==> config.mk <==
export PLATFORM = ihp-sg13g2
export DESIGN_NAME = instruction_fetch
export DESIGN_NICKNAME = d
export VERILOG_FILES = /design/src/rtl/instruction_fetch_pkg.sv /design/src/rtl/instruction_fetch.sv
export SDC_FILE = /design/constraint.sdc
export NUM_CORES = 1
export LEC_CHECK = 0
export ABC_AREA = 1
export BUFFER_PORTS_ARGS = -buffer_cell sg13g2_buf_4
export CAP_MARGIN = 0
export CORE_UTILIZATION = 45
export CTS_CLUSTER_DIAMETER = 60
export CTS_CLUSTER_SIZE = 4
export DETAILED_ROUTE_END_ITERATION = 8
export HOLD_SLACK_MARGIN = 0.1
export PLACE_DENSITY = 0.67
export SYNTH_ARGS = -nofsm -noshare
export SYNTH_HDL_FRONTEND = slang
export SYNTH_SLANG_ARGS = --single-unit
export TNS_END_PERCENT = 100
==> constraint.sdc <==
create_clock -name clk -period 2.6 [get_ports clk]
set_input_delay 0.52 -clock clk [delete_from_list [all_inputs] [get_ports clk]]
set_output_delay 0.52 -clock clk [all_outputs]
set_load 0.05 [all_outputs]
==> src/rtl/instruction_fetch_pkg.sv <==
// Shared pipeline definitions for the in-order RISC-V core.
//   fetch_state_t : fetch stage FSM states (RUN, DRAIN, FAULT)
//   NOP_INSTR     : bubble encoding, addi x0,x0,0
//   INSTR_BYTES   : size of one instruction word in bytes
//   pc_legal()    : word-aligned and fully inside instruction memory; also used
//                   by EX to check branch/jump targets early.
package instruction_fetch_pkg;

  typedef enum logic [1:0] {
    RUN   = 2'd0,
    DRAIN = 2'd1,
    FAULT = 2'd2
  } fetch_state_t;

  localparam logic [31:0] NOP_INSTR   = 32'h0000_0013;
  localparam int unsigned INSTR_BYTES = 4;

  // An aligned PC never overflows on +3, so the 64-bit compare is exact.
  function automatic logic pc_legal(input logic [63:0] pc, input logic [63:0] mem_size);
    return (pc[1:0] == 2'b00) && ((pc + 64'd3) <= (mem_size - 64'd1));
  endfunction

endpackage

==> src/rtl/instruction_fetch.sv <==
// Instruction fetch stage: owns the PC, reads the combinational big-endian
// instruction memory and fills the IF/ID pipeline register.
// Ports:
//   clk          : clock, rising edge
//   reset        : asynchronous active-low reset
//   imem_addr    : byte address to instruction memory (current PC)
//   imem_instr   : instruction word for imem_addr (combinational)
//   stall        : hold PC and IF/ID (hazard unit)
//   redirect     : taken branch/jump from EX
//   redirect_pc  : redirect target
//   if_id_pc     : PC of the instruction held in IF/ID
//   if_id_instr  : instruction held in IF/ID
//   if_id_valid  : IF/ID holds a real instruction
//   halted       : fetch is draining (end of program)
//   fault        : illegal redirect target taken; sticky until reset
//   fetch_count  : valid instructions delivered to IF/ID, wraps mod 2^32
module instruction_fetch
  import instruction_fetch_pkg::*;
#(
  parameter logic [63:0] RESET_PC = 64'h0,
  parameter logic [63:0] MEM_SIZE = 64'd4095
) (
  input  logic        clk,
  input  logic        reset,
  output logic [63:0] imem_addr,
  input  logic [31:0] imem_instr,
  input  logic        stall,
  input  logic        redirect,
  input  logic [63:0] redirect_pc,
  output logic [63:0] if_id_pc,
  output logic [31:0] if_id_instr,
  output logic        if_id_valid,
  output logic        halted,
  output logic        fault,
  output logic [31:0] fetch_count
);

  fetch_state_t state_q, state_d;
  logic [63:0]  pc_q, pc_d;
  logic [63:0]  if_pc_q, if_pc_d;
  logic [31:0]  if_instr_q, if_instr_d;
  logic         if_valid_q, if_valid_d;
  logic [31:0]  count_q, count_d;

  always_ff @(posedge clk or negedge reset) begin
    if (!reset) begin
      state_q    <= RUN;
      pc_q       <= RESET_PC;
      if_pc_q    <= 64'h0;
      if_instr_q <= NOP_INSTR;
      if_valid_q <= 1'b0;
      count_q    <= 32'h0;
    end else begin
      state_q    <= state_d;
      pc_q       <= pc_d;
      if_pc_q    <= if_pc_d;
      if_instr_q <= if_instr_d;
      if_valid_q <= if_valid_d;
      count_q    <= count_d;
    end
  end

  always_comb begin
    state_d    = state_q;
    pc_d       = pc_q;
    if_pc_d    = if_pc_q;
    if_instr_d = if_instr_q;
    if_valid_d = if_valid_q;
    count_d    = count_q;

    case (state_q)
      RUN: begin
        if (redirect) begin
          // Redirect overrides stall: the wrong-path word is squashed.
          if_instr_d = NOP_INSTR;
          if_valid_d = 1'b0;
          if (pc_legal(redirect_pc, MEM_SIZE)) begin
            pc_d = redirect_pc;
          end else begin
            state_d = FAULT;
          end
        end else if (!stall) begin
          // A zero word marks unfilled memory, i.e. the end of the program.
          if (!pc_legal(pc_q, MEM_SIZE) || (imem_instr == 32'h0)) begin
            state_d    = DRAIN;
            if_instr_d = NOP_INSTR;
            if_valid_d = 1'b0;
          end else begin
            if_pc_d    = pc_q;
            if_instr_d = imem_instr;
            if_valid_d = 1'b1;
            pc_d       = pc_q + 64'(INSTR_BYTES);
            count_d    = count_q + 32'd1;
          end
        end
      end
      DRAIN: begin
        // Drain may be a wrong-path artefact, so a legal redirect recovers.
        if_instr_d = NOP_INSTR;
        if_valid_d = 1'b0;
        if (redirect) begin
          if (pc_legal(redirect_pc, MEM_SIZE)) begin
            state_d = RUN;
            pc_d    = redirect_pc;
          end else begin
            state_d = FAULT;
          end
        end
      end
      default: begin
        // FAULT (and the unused encoding) absorb until reset.
        state_d    = FAULT;
        if_instr_d = NOP_INSTR;
        if_valid_d = 1'b0;
      end
    endcase
  end

  assign imem_addr   = pc_q;
  assign if_id_pc    = if_pc_q;
  assign if_id_instr = if_instr_q;
  assign if_id_valid = if_valid_q;
  assign fetch_count = count_q;
  assign halted      = (state_q == DRAIN);
  assign fault       = (state_q == FAULT);

endmodule

* Yosys cells after proc, flatten, opt, wreduce, memory -nomap -nowiden
Index checks and enable logic that the tools add are counted.
** Storage, ports and cells
- Register bits :: 195
- Input bits :: 100
- Output and inout bits :: 195
- Logic and storage cells :: 55
** Operators by class
- $add $sub $neg :: 4
- Order comparisons :: 2
- Eq/ne operators :: 7
- Multiplexer cells :: 21
- Bitwise gates (word level) :: 3
- Reduce and logical (&&, ||, !) cells :: 12
** Operators with widths (number)
- 64-bit two-way mux :: 5
- 64-bit by 2-bit adder with 64-bit output (second input constant) :: 2
- 64-bit by 12-bit less-or-equal comparator with 1-bit output (second input constant) :: 2
- 32-bit two-way mux :: 4
- 64-bit case mux with 2 select lines :: 1
- 64-bit by 3-bit adder with 64-bit output (second input constant) :: 1
- 32-bit by 1-bit adder with 32-bit output (second input constant) :: 1
- 32-bit zero test :: 1
- 2-bit two-way mux :: 6
- 3-bit inequality test (second input constant) :: 4
- 4-bit AND reduction :: 3
- 2-bit zero test :: 3
- 1-bit two-way mux :: 4
- 2-bit case mux with 2 select lines :: 1
- 1-bit inverter :: 3
- 2-bit by 1-bit equality test with 1-bit output (second input constant) :: 1
- 2-bit equality test (second input constant) :: 1
- 1-bit logical AND :: 2
- 2-bit inequality test (second input constant) :: 1
- 2-bit nonzero test :: 1
- 1-bit zero test :: 1
- 1-bit logical OR :: 1

* Depth between registers and ports, before layout
Gate-level depths: netlist (run 1).
- Depth in word-level cells :: 9
- Depth in mapped cells :: 26

* Worst setup path after synthesis (run 1)
No wires, ideal clock.
- Kind :: flip-flop to flip-flop
- Start :: reg pc_q[3] (netlist: imem_addr[3])
- End :: reg if_pc_q[5] (netlist: if_id_pc[5])
- Arrival time :: 2.299 ns
- Slack :: 0.177 ns
- Cell stages (with the launch flop) :: 24
- Path through :: dfrbpq_1 > buf_8 > nand2_2 > nor2_1 > buf_4 > nand3_1 > buf_4 > nor2_2 > nand3_1 > buf_2 > nor2_2 > nand2_2 > nor2_2 > nand2_2 > nand2_1 > nand3_1 > nor2_2 > nand4_1 > buf_2 > nor3_2 > buf_4 > buf_8 > buf_8 > mux2_1
** Between the ends
- Longest elaborated chain between the ends :: 7
** Ends and longest elaborated chain
- from (decl) :: line instruction_fetch.sv:39 : logic [63:0] pc_q, pc_d;
- from (signal assigned) :: line instruction_fetch.sv:55 : pc_q <= pc_d;
- 64-bit by 2-bit adder with 64-bit output :: line instruction_fetch_pkg.sv:20 : return (pc[1:0] == 2'b00) && ((pc + 64'd3) <= (mem_size - 64'd1));
- 64-bit by 12-bit less-or-equal comparator with 1-bit output :: line instruction_fetch_pkg.sv:20
- 1-bit logical AND :: line instruction_fetch_pkg.sv:20
- 1-bit zero test :: line instruction_fetch.sv:84 : if (!pc_legal(pc_q, MEM_SIZE) || (imem_instr == 32'h0)) begin
- 1-bit logical OR :: line instruction_fetch.sv:84
- 1-bit inverter (no line)
- 4-bit AND reduction (no line)
- to (signal assigned) :: line instruction_fetch.sv:56 : if_pc_q <= if_pc_d;
- to (decl) :: line instruction_fetch.sv:40 : logic [63:0] if_pc_q, if_pc_d;
Every way passes these cells.
A chain may end at the register's enable or synchronous reset.

* Worst setup path in the final report (run 1)
- Start :: reg pc_q[3] (netlist: imem_addr[3])
- End :: reg count_q[1] (netlist: fetch_count[1])
** Between the ends
- Longest elaborated chain between the ends :: 7
** Ends and longest elaborated chain
- 64-bit by 2-bit adder with 64-bit output :: line instruction_fetch_pkg.sv:20
- 64-bit by 12-bit less-or-equal comparator with 1-bit output :: line instruction_fetch_pkg.sv:20
- 1-bit logical AND :: line instruction_fetch_pkg.sv:20
- 1-bit zero test :: line instruction_fetch.sv:84
- 1-bit logical OR :: line instruction_fetch.sv:84
- 1-bit inverter (no line)
- 4-bit AND reduction (no line)
- to (signal assigned) :: line instruction_fetch.sv:59 : count_q <= count_d;
- to (decl) :: line instruction_fetch.sv:43 : logic [31:0] count_q, count_d;
Every way passes these cells.

==> results.yml, run 1 <==
routing:
  drc: 0
  ant_nets: 0
  vias: 15900
  metal2_length_mm: 36.7
  drtIter0Drc: 1155
  vias_per_cell: 5.81
  first_pass_iters: 5
  wl_metal3_mm: 31.5
  wl_metal4_mm: 5.10
  drt-total-wl_mm: 73.4
  wire_per_inst_um: 26.8
global_route:
  grt_max_degree: 17
  use_metal3_pct: 19.3
  overflow: 0
  use_metal4_pct: 0.728
  grt_antenna_before_repair: 0
  grt_usage_pct: 12.4
  grt_pass1_wl_mm: 110
  grt_use_metal2_pct: 30.5
  grt_pass1_vias: 15600
  busiest_layer: "Metal2"
clocking:
  clk_path_buf_depth: 3
  numCtsBuffers: 49
  holdBufCountCts: 0
  cts_tree: "done"
  cts.clk_slew.worst_paths_ns: 0.03
  clk_latency_ns: 0.38
  h-tree-depth: 5
  cts-root-buf: "buf_8"
  clock_sink_count: 195
finish:
  fillers: 3191
  fin_cells: 2742
  n_antenna_cell: 0
  multi_input_area_mm2: 0.0137
  final_common_cell: "nand2_1"
  areaGrowthSynthToFinish_pct: 33.8
  layout-drive-gt1-share_pct: 24.4
  regArea_mm2: 0.00958
  nNetsFinal: 2841
  final_cell_mix: "nand2_1 (453), buf_1 (325), buf_4 (312)"
worst_hold_path:
  min-delay-start: "if_id_pc[40]"
  hp-class: "reg2reg"
  holdPathEnd: "if_id_pc[40]"
  min_delay_path_depth: 1
critical_path:
  ff2ff_path_depth: 23
  cpPeakStageDelay_ns: 0.22
  end_kind: "register"
  required_ns: 2.86
  crit_family: "simple AND/OR/NAND/NOR gates"
  start_kind: "register"
  worstPathArrival_ns: 2.93
  reg2reg_from: "imem_addr[3]"
  cp_slowest_cell: "nand3_1"
  r2r_slack_ns: -0.07
  reg2reg_to: "fetch_count[1]"
  crit_buf_inv: 8
  critPathKind: "reg2reg"
  worstPathCellList: "nand2_2 -> nor2_2 -> buf_1 -> nand2_2 -> nor2_2 -> nand2_1 -> nor2_1 -> nand3_1 -> nor2_1 -> inv_1 -> a22oi_1 -> nand3_1 -> nor2b_1 -> nand4_1 -> buf_4 -> buf_1 -> nor3_2 -> buf_8 -> inv_4 -> buf_4 -> nor2_2 -> buf_1 -> nor2_2"
  crit_path_frequent_cell: "nor2_2"
  critPathMaxFanout: 5
yosys:
  yosysSeqAreaShare_pct: 36.8
  synth-seq-cells: 195
  synth_top_area_cell: "dfrbpq_1"
  syn_area_mm2: 0.0260
  synth.net_count: 2218
  yosys.area.top_type_share_pct: 36.8
  synthFlopType: "dfrbpq_1"
  syn_area_per_cell_um2: 12.3
  synthCells: 2118
  ys_types: 33
  yosys-top-cells-area: "dfrbpq_1 (37%), nand2_1 (15%), nor2_1 (6.7%)"
  ys_warn_count: 1
power:
  p_clk_share_pct: 37.7
  p_int_uw: 6110
  combinationalPowerShare_pct: 7.5
  pwr-share-seq_pct: 54.7
  swShare_pct: 18.0
  switching_power_uw: 1340
  peakVddDrop_mv: 6.57
  leakagePower_uw: 1.62
  power.density_mw_per_mm2: 214
placed_design:
  port-buffer-count: 294
  dp.cells: 2630
  gp_congestion: 0.614
  hpwl_mm: 60.8
sta:
  worst_pin_slew_ns: 0.401
  rsz0062_at_grt: "true"
  whs_ns: 0.273
  fin_crit_sh_pct: 103
  setup_viol: 114
  relSlewSlack_pct: 84.0
  drv_slew: 0
  fmax_mhz: 374
  layout_setup_ws_ns: -0.0717
  finClkSkew_ns: 0.0119
  layout_min_cycle_time_ns: 2.67
  hold_violations: 0
  drv_fanout: 1
floorplan:
  row_count: 63
  die_h_um: 275
  n_tap_cell: 0
  die-area_mm2: 0.0758
  coreArea_mm2: 0.0572
  io_pins: 295
  die_w_um: 275
  start_util_pct: 45.5
flow_run:
  cap_violations: 0
run_status:
  violations: "fanout limit, setup timing"
  status: "finished, violations left"
cell type report:
class | count | area share (%)
clock buffer | 49 | 4.33
clock inverter | 3 | 0.0470
inverter | 272 | 4.40
multi-input combinational | 1518 | 39.5
sequential | 195 | 27.6
timing repair buffer | 705 | 24.2
metrics by stage:
stage | util (%) | setup WS (ns) | setup TNS [ns] | power (µW) | cell area [µm²]
floorplan | - | 0.177 | 0 | 4380 | 26000
global placement | 55.5 | -0.255 | -21.94 | 4640 | 31700
detailed placement | 55.5 | -0.257 | -23.23 | 4650 | 31700
CTS | 58.9 | -0.0132 | -0.0643 | 7470 | 33700
global route | 60.8 | -0.245 | -32.15 | 7660 | 34800
finish | 60.8 | -0.0717 | -3.02 | 7450 | 34800
cell families (layout without fill, tap and decap cells):
| group | count (synthesis) | in the layout | synth area share [%] |
|---|---|---|---|
| buf+inv | 405 | 1029 | 12.4 |
| simple gates | 1312 | 1312 | 41.8 |
| flops | 195 | 195 | 36.8 |
| mux | 4 | 4 | 0.279 |
| xor+xnor | 76 | 76 | 4.25 |
| compound gates | 126 | 126 | 4.51 |
power by group through the flow:
stage | clock (µW) | combinational [µW] | sequential (µW)
floorplan | 0 | 225 | 4160
finish | 2810 | 560 | 4080
global placement | 0 | 532 | 4110
global route | 2970 | 608 | 4080
detailed placement | 0 | 537 | 4110
CTS | 2850 | 543 | 4070
cells in the mapped netlist, types with 6 or more instances:
cell      instances
buf_4            43
nor4_1           13
xnor2_1          67
nand2_2          30
o21ai_1          60
nand4_1          41
inv_2            11
nor2_2           35
dfrbpq_1        195
xor2_1            9
nor3_2           17
buf_8            22
inv_1           259
nor2b_1          89
nor3_1           86
nand3_1         175
a21oi_1          57
nand3b_1          6
nor2_1          241
nand2b_1         25
nand2_1         543
buf_2            35
buf_1            33
how the worst max path moves through the flow:
stage / cells after the start / start / to
floorplan: 22 / redirect_pc[31] / imem_addr[54]
global placement: 19 / imem_addr[11] / imem_addr[56]
detailed placement: 24 / redirect_pc[4] / imem_addr[49]
CTS: 23 / imem_addr[4] / imem_addr[54]
global route: 21 / imem_addr[15] / imem_addr[52]
finish: 23 / imem_addr[3] / fetch_count[1]
layer usage:
layer	vias up	part of all wire [%]
Metal5	-	0.18
Metal3	644	43
Metal1	8034	-
Metal2	7245	50
Metal4	15	6.9
sequential cells by signal (all words and copies together) (netlist names):
register	flops
if_id_pc	64
imem_addr	64
fetch_count	32
if_id_instr	32
state_q	2
if_id_valid	1
repair_timing:
action                                  in CTS  in global routing
endpoints found under the setup margin     166                193
setup buffers                               37                 28
cloned                                       0                  0
resized for setup                           40                154
pin swaps                                   25                 76
(Power assumes the default switching activity.)
==> inputs of run 2 (changes only) <==
--- a/config.mk
+++ b/config.mk
@@ -6,14 +6,14 @@
 export NUM_CORES = 1
 export LEC_CHECK = 0
 export ABC_AREA = 1
-export BUFFER_PORTS_ARGS = -buffer_cell sg13g2_buf_4
 export CAP_MARGIN = 0
 export CORE_UTILIZATION = 45
 export CTS_CLUSTER_DIAMETER = 60
 export CTS_CLUSTER_SIZE = 4
 export DETAILED_ROUTE_END_ITERATION = 8
+export DONT_BUFFER_PORTS = 1
 export HOLD_SLACK_MARGIN = 0.1
-export PLACE_DENSITY = 0.67
+export SKIP_LAST_GASP = 1
 export SYNTH_ARGS = -nofsm -noshare
 export SYNTH_HDL_FRONTEND = slang
 export SYNTH_SLANG_ARGS = --single-unit
==> constraint.sdc (replaced) <==
create_clock -name clk -period 2.7 [get_ports clk]
set_input_delay 0.54 -clock clk [delete_from_list [all_inputs] [get_ports clk]]
set_output_delay 0.54 -clock clk [all_outputs]
set_load 0.05 [all_outputs]
==> run 2 against run 1 <==
  * The flow finishes with violations (fanout limit)
  * Highest routed layer unchanged
  * First-iteration DRC count shrank 4.2%
  * Worst hold slack lost 0.027 ns
  * Critical path depth shrank 4
  * Cell count shrank 15%
  * Die area is the same
  * Clock power shrank 3%
  * Wire length shrank 7.5%
  * Power shrank 6.4%
  * Sequential cell count is the same
==> results.yml, run 2 (same netlist as run 1, synthesis figures left out) <==
run_status:
  status: "finished, violations left"
  violations: "fanout limit"
critical_path:
  start_kind: "register"
  critPathKind: "reg2reg"
  ff2ff_path_depth: 19
  critPathMaxFanout: 8
  required_ns: 2.95
  reg2reg_to: "if_id_pc[7]"
  worstPathArrival_ns: 2.85
  reg2reg_from: "imem_addr[31]"
  cp_slowest_cell: "dfrbpq_1"
  r2r_slack_ns: 0.10
  cpPeakStageDelay_ns: 0.28
  worstPathCellList: "nand2_1 -> nor2_1 -> inv_1 -> nor2_1 -> nand3_1 -> nand2_2 -> nand2_1 -> nor2_1 -> nand2_1 -> nor2_2 -> nand3_1 -> nor2_2 -> nand4_1 -> buf_2 -> nor3_2 -> buf_8 -> buf_8 -> buf_8 -> mux2_1"
  end_kind: "register"
routing:
  drt-total-wl_mm: 67.9
  drc: 0
  metal2_length_mm: 33.5
  vias_per_cell: 6.13
  ant_nets: 0
  wire_per_inst_um: 29.2
  wl_metal3_mm: 29.9
  vias: 14300
  first_pass_iters: 6
  drtIter0Drc: 1107
  wl_metal4_mm: 4.10
clocking:
  cts.clk_slew.worst_paths_ns: 0.03
  clk_latency_ns: 0.38
  h-tree-depth: 5
  holdBufCountCts: 0
  numCtsBuffers: 49
  clock_sink_count: 195
  clk_path_buf_depth: 3
  cts_tree: "done"
  cts-root-buf: "buf_8"
sta:
  drv_fanout: 1
  layout_min_cycle_time_ns: 2.60
  drv_slew: 0
  setup_viol: 0
  hold_violations: 0
  fin_crit_sh_pct: 96.2
  worst_pin_slew_ns: 0.545
  finClkSkew_ns: 0.0172
  relSlewSlack_pct: 78.3
  whs_ns: 0.246
  fmax_mhz: 385
  rsz0062_at_grt: "true"
floorplan:
  die_w_um: 275
  start_util_pct: 45.5
  io_pins: 295
  row_count: 63
  n_tap_cell: 0
  coreArea_mm2: 0.0572
  die-area_mm2: 0.0758
  die_h_um: 275
finish:
  n_antenna_cell: 0
  final_common_cell: "nand2_1"
  final_cell_mix: "nand2_1 (520), inv_1 (255), nor2_1 (220)"
  fillers: 3452
  nNetsFinal: 2426
  layout-drive-gt1-share_pct: 13.4
  final_util_pct: 50.6
  areaGrowthSynthToFinish_pct: 11.3
global_route:
  grt_usage_pct: 11.4
  grt_pass1_wl_mm: 99.9
  overflow: 0
  grt_antenna_before_repair: 0
  grt_pass1_vias: 13800
  grt_max_degree: 196
placed_design:
  gp_congestion: 0.609
  port-buffer-count: 0
  hpwl_mm: 55.4
power:
  total_power_uw: 6970
  peakVddDrop_mv: 7.58
  leakagePower_uw: 1.88
  power.density_mw_per_mm2: 241
worst_hold_path:
  holdPathEnd: "if_id_instr[1]"
  hp-class: "in2reg"
  min_delay_path_depth: 1
  min-delay-start: "imem_instr[1]"
flow_run:
  cap_violations: 0
## run 2: changes by cell type in the layout (fill, tap and decap cells not counted), sizes merged
cell	before	now
buf	754	339
## run 2: worst max path at each step
stage,start,cells past startpoint,end
2_1_floorplan,redirect_pc[31],22,imem_addr[54]
3_3_place_gp,imem_addr[25],18,imem_addr[52]
3_5_place_dp,imem_addr[25],19,imem_addr[34]
4_1_cts,imem_addr[22],21,if_id_instr[4]
5_1_grt,imem_addr[15],23,imem_addr[21]
6_report,imem_addr[31],19,if_id_pc[7]
## run 2: cell type report
cell class                      instances  area (µm²)  area share [%]
Clock inverter                          3        16.3          0.0565
Clock buffer                           49        1500            5.20
Sequential cell                       195        9590            33.2
Multi-Input combinational cell       1518       13500            46.5
Timing Repair Buffer                  290        2800            9.70
Inverter                              272        1540            5.34
## run 2: where the power goes
part           internal, µW  total [µW]  switching (µW)
combinational          98.2         325             227
sequential             3900        3930            26.6
clock                  1760        2720             953
## run 2: repair_timing
| item | in CTS | in global routing |
|---|---|---|
| pin swaps | 6 | 51 |
| setup endpoints to repair | 172 | 191 |
| hold endpoints to repair | 0 | 0 |
| gates resized for setup | 22 | 107 |
| setup buffers | 8 | 62 |
## run 2: stage by stage
step	std cells	cell area (µm²)	worst slack (ns)	TNS [ns]
global placement	2205	26300	-0.269	-25.43
global route	2327	28900	-0.0537	-1.90
detailed placement	2205	26300	-0.242	-23.21
CTS	2265	28000	0.00249	0
floorplan	2118	26000	0.257	0
finish	2327	28900	0.102	0
## run 2: metal layers
metal | vias up | part of all wire (%) | global-route usage, %
Metal1 | 7167 | - | -
Metal2 | 6495 | 49 | 27.7
Metal3 | 590 | 44 | 18.3
Metal4 | 19 | 6.0 | 0.356
Metal5 | - | 0.50 | 0.0768
## run 2: worst max-delay path: cells and delay by family, from the launching register on
family | cells | cell delay (ns)
AND/OR/NAND/NOR | 13 | 1.51
flip-flops | 1 | 0.28
buffers and inverters | 5 | 0.52
multiplexers | 1 | 0.15
==> inputs of run 3 (changes only) <==
--- a/config.mk
+++ b/config.mk
@@ -9,10 +9,10 @@
 export CAP_MARGIN = 0
 export CORE_UTILIZATION = 45
 export CTS_CLUSTER_DIAMETER = 60
-export CTS_CLUSTER_SIZE = 4
 export DETAILED_ROUTE_END_ITERATION = 8
 export DONT_BUFFER_PORTS = 1
 export HOLD_SLACK_MARGIN = 0.1
+export REMOVE_ABC_BUFFERS = 1
 export SKIP_LAST_GASP = 1
 export SYNTH_ARGS = -nofsm -noshare
 export SYNTH_HDL_FRONTEND = slang
==> run 3 against run 2 <==
  * Sequential cell count did not move
  * Sequential share of layout area rose by 0.29 points
  * Die area did not move
  * Clock skew fell by 0.00071 ns
  * Critical endpoint is now if_id_instr[22]
  * Critical path depth rose by 3
  * Setup slack got worse by 0.028 ns
  * Sequential power barely moved
  * Largest power group unchanged
  * Power rose by 0.18%
  * The flow still finishes with violations (fanout limit)
  * Utilization fell by 0.47 points
  * Wire length rose by 2.8%
  * Highest routed layer unchanged
==> results.yml, run 3 (same netlist as run 1, synthesis figures left out) <==
global_route:
  grt_max_degree: 196
  grt_pass1_vias: 14000
  grt_pass1_wl_mm: 102
  grt_antenna_before_repair: 0
  overflow: 0
  grt_usage_pct: 11.7
critical_path:
  cp_slowest_cell: "dfrbpq_2"
  critPathKind: "reg2reg"
  end_kind: "register"
  cpPeakStageDelay_ns: 0.20
  critPathMaxFanout: 8
  required_ns: 2.94
  start_kind: "register"
  worstPathCellList: "nand2_2 -> nor2_2 -> buf_2 -> nand3_1 -> buf_4 -> nor3_2 -> nand2_2 -> nor2_2 -> inv_2 -> nand2_1 -> nand3_1 -> nor2_2 -> nand3_1 -> nor2b_1 -> nand4_1 -> buf_4 -> nor3_2 -> buf_8 -> inv_2 -> buf_4 -> buf_8 -> o21ai_1"
  worstPathArrival_ns: 2.87
sta:
  setup_viol: 0
  layout_min_cycle_time_ns: 2.63
  relSlewSlack_pct: 79.4
  worst_pin_slew_ns: 0.517
  rsz0062_at_grt: "true"
  fmax_mhz: 381
  drv_slew: 0
  finClkSkew_ns: 0.0165
  drv_fanout: 1
  fin_crit_sh_pct: 97.2
  hold_violations: 0
clocking:
  clock_sink_count: 195
  cts_tree: "done"
  holdBufCountCts: 0
  clk_latency_ns: 0.38
  cts-root-buf: "buf_8"
  cts.clk_slew.worst_paths_ns: 0.04
  numCtsBuffers: 49
  clk_path_buf_depth: 3
  h-tree-depth: 5
routing:
  vias: 14600
  ant_nets: 0
  drtIter0Drc: 1170
  first_pass_iters: 5
  drt-total-wl_mm: 69.7
  vias_per_cell: 6.28
  drc: 0
  wire_per_inst_um: 30.1
floorplan:
  row_count: 63
  coreArea_mm2: 0.0572
  n_tap_cell: 0
  start_util_pct: 45.5
  die_h_um: 275
  io_pins: 295
  die-area_mm2: 0.0758
  die_w_um: 275
finish:
  nNetsFinal: 2418
  fin_cells: 2319
  final_cell_mix: "nand2_1 (519), inv_1 (254), nor2_1 (224)"
  n_antenna_cell: 0
  final_common_cell: "nand2_1"
  layout-drive-gt1-share_pct: 12.7
  fillers: 3491
  areaGrowthSynthToFinish_pct: 10.2
power:
  leakagePower_uw: 1.89
  total_power_uw: 6990
  peakVddDrop_mv: 7.34
  power.density_mw_per_mm2: 244
flow_run:
  cap_violations: 0
placed_design:
  hpwl_mm: 56.7
  dp.cells: 2210
  gp_congestion: 0.611
  port-buffer-count: 0
run_status:
  status: "finished, violations left"
  violations: "fanout limit"
worst_hold_path:
  hp-class: "in2reg"
run 3: cell count changes in the layout (fill, tap and decap cells not counted), moves of 3 or more:
cell | before | now
buf_8 | 56 | 48
buf_4 | 20 | 25
nor2_1 | 220 | 224
nor2_2 | 56 | 52
buf_2 | 35 | 32
dfrbpq_1 | 177 | 180
dfrbpq_2 | 18 | 15
run 3: where the power goes:
part,switching [µW],internal (µW)
Combinational,234,97.7
Sequential,23.0,3900
Clock,963,1760
run 3: path summary, 6_finish.rpt:
check,from,to,slack (ns),cells after the start
setup / recovery,imem_addr[3],if_id_instr[22],0.07,22
hold / removal,imem_instr[1],if_id_instr[1],0.25,1
setup reg to reg,imem_addr[3],if_id_instr[22],0.07,22
hold reg to reg,if_id_instr[1],if_id_instr[1],0.29,2
max in group asynchronous,reset,if_id_pc[14],2.26,0
min in group asynchronous,reset,if_id_instr[30],0.28,0
run 3: what timing repair did:
action / CTS / global route
setup endpoints to repair: 130 / 191
pin swaps: 5 / 49
setup buffers: 2 / 55
resized for setup: 6 / 105
gates cloned: 0 / 0
run 3: final cells by class:
| type | instances | area (µm²) | area share (%) |
|---|---|---|---|
| clock buffers | 49 | 1500 | 5.25 |
| clock inverters | 3 | 16.3 | 0.0570 |
| inverters | 272 | 1530 | 5.35 |
| multi-input cells | 1518 | 13400 | 46.9 |
| flip-flops and latches | 195 | 9580 | 33.5 |
| repair buffers | 282 | 2570 | 8.97 |
run 3: metrics by stage:
step | TNS, ns | util, % | hold slack, ns | setup slack [ns] | cell area (µm²)
final | 0 | 50.1 | 0.246 | 0.0744 | 28600
after global placement | -4.69 | 45.8 | 0.283 | -0.128 | 26200
after global routing | -6.39 | 50.1 | 0.211 | -0.113 | 28600
after floorplan | -175.15 | - | 0.268 | -1.64 | 24300
after detailed placement | -8.40 | 45.9 | 0.284 | -0.173 | 26200
after CTS | 0 | 48.6 | 0.205 | 0.00450 | 27800
run 3: routing by layer:
| layer | up-vias | part of all wire [%] | GRT usage, % | wire length (µm) |
|---|---|---|---|---|
| Metal5 | - | 0.65 | 0.158 | 450 |
| Metal4 | 25 | 7.3 | 0.892 | 5090 |
| Metal3 | 676 | 45 | 19.1 | 31400 |
| Metal2 | 6711 | 47 | 27.3 | 32800 |
| Metal1 | 7148 | - | - | - |
run 3: critical path, delay by kind of cell, from the launching register on:
kind	cells	cell delay, ns
and+or+nand+nor	13	1.42
buffers and inverters	8	0.77
DFF	1	0.20
AOI/OAI and AO/OA	1	0.10
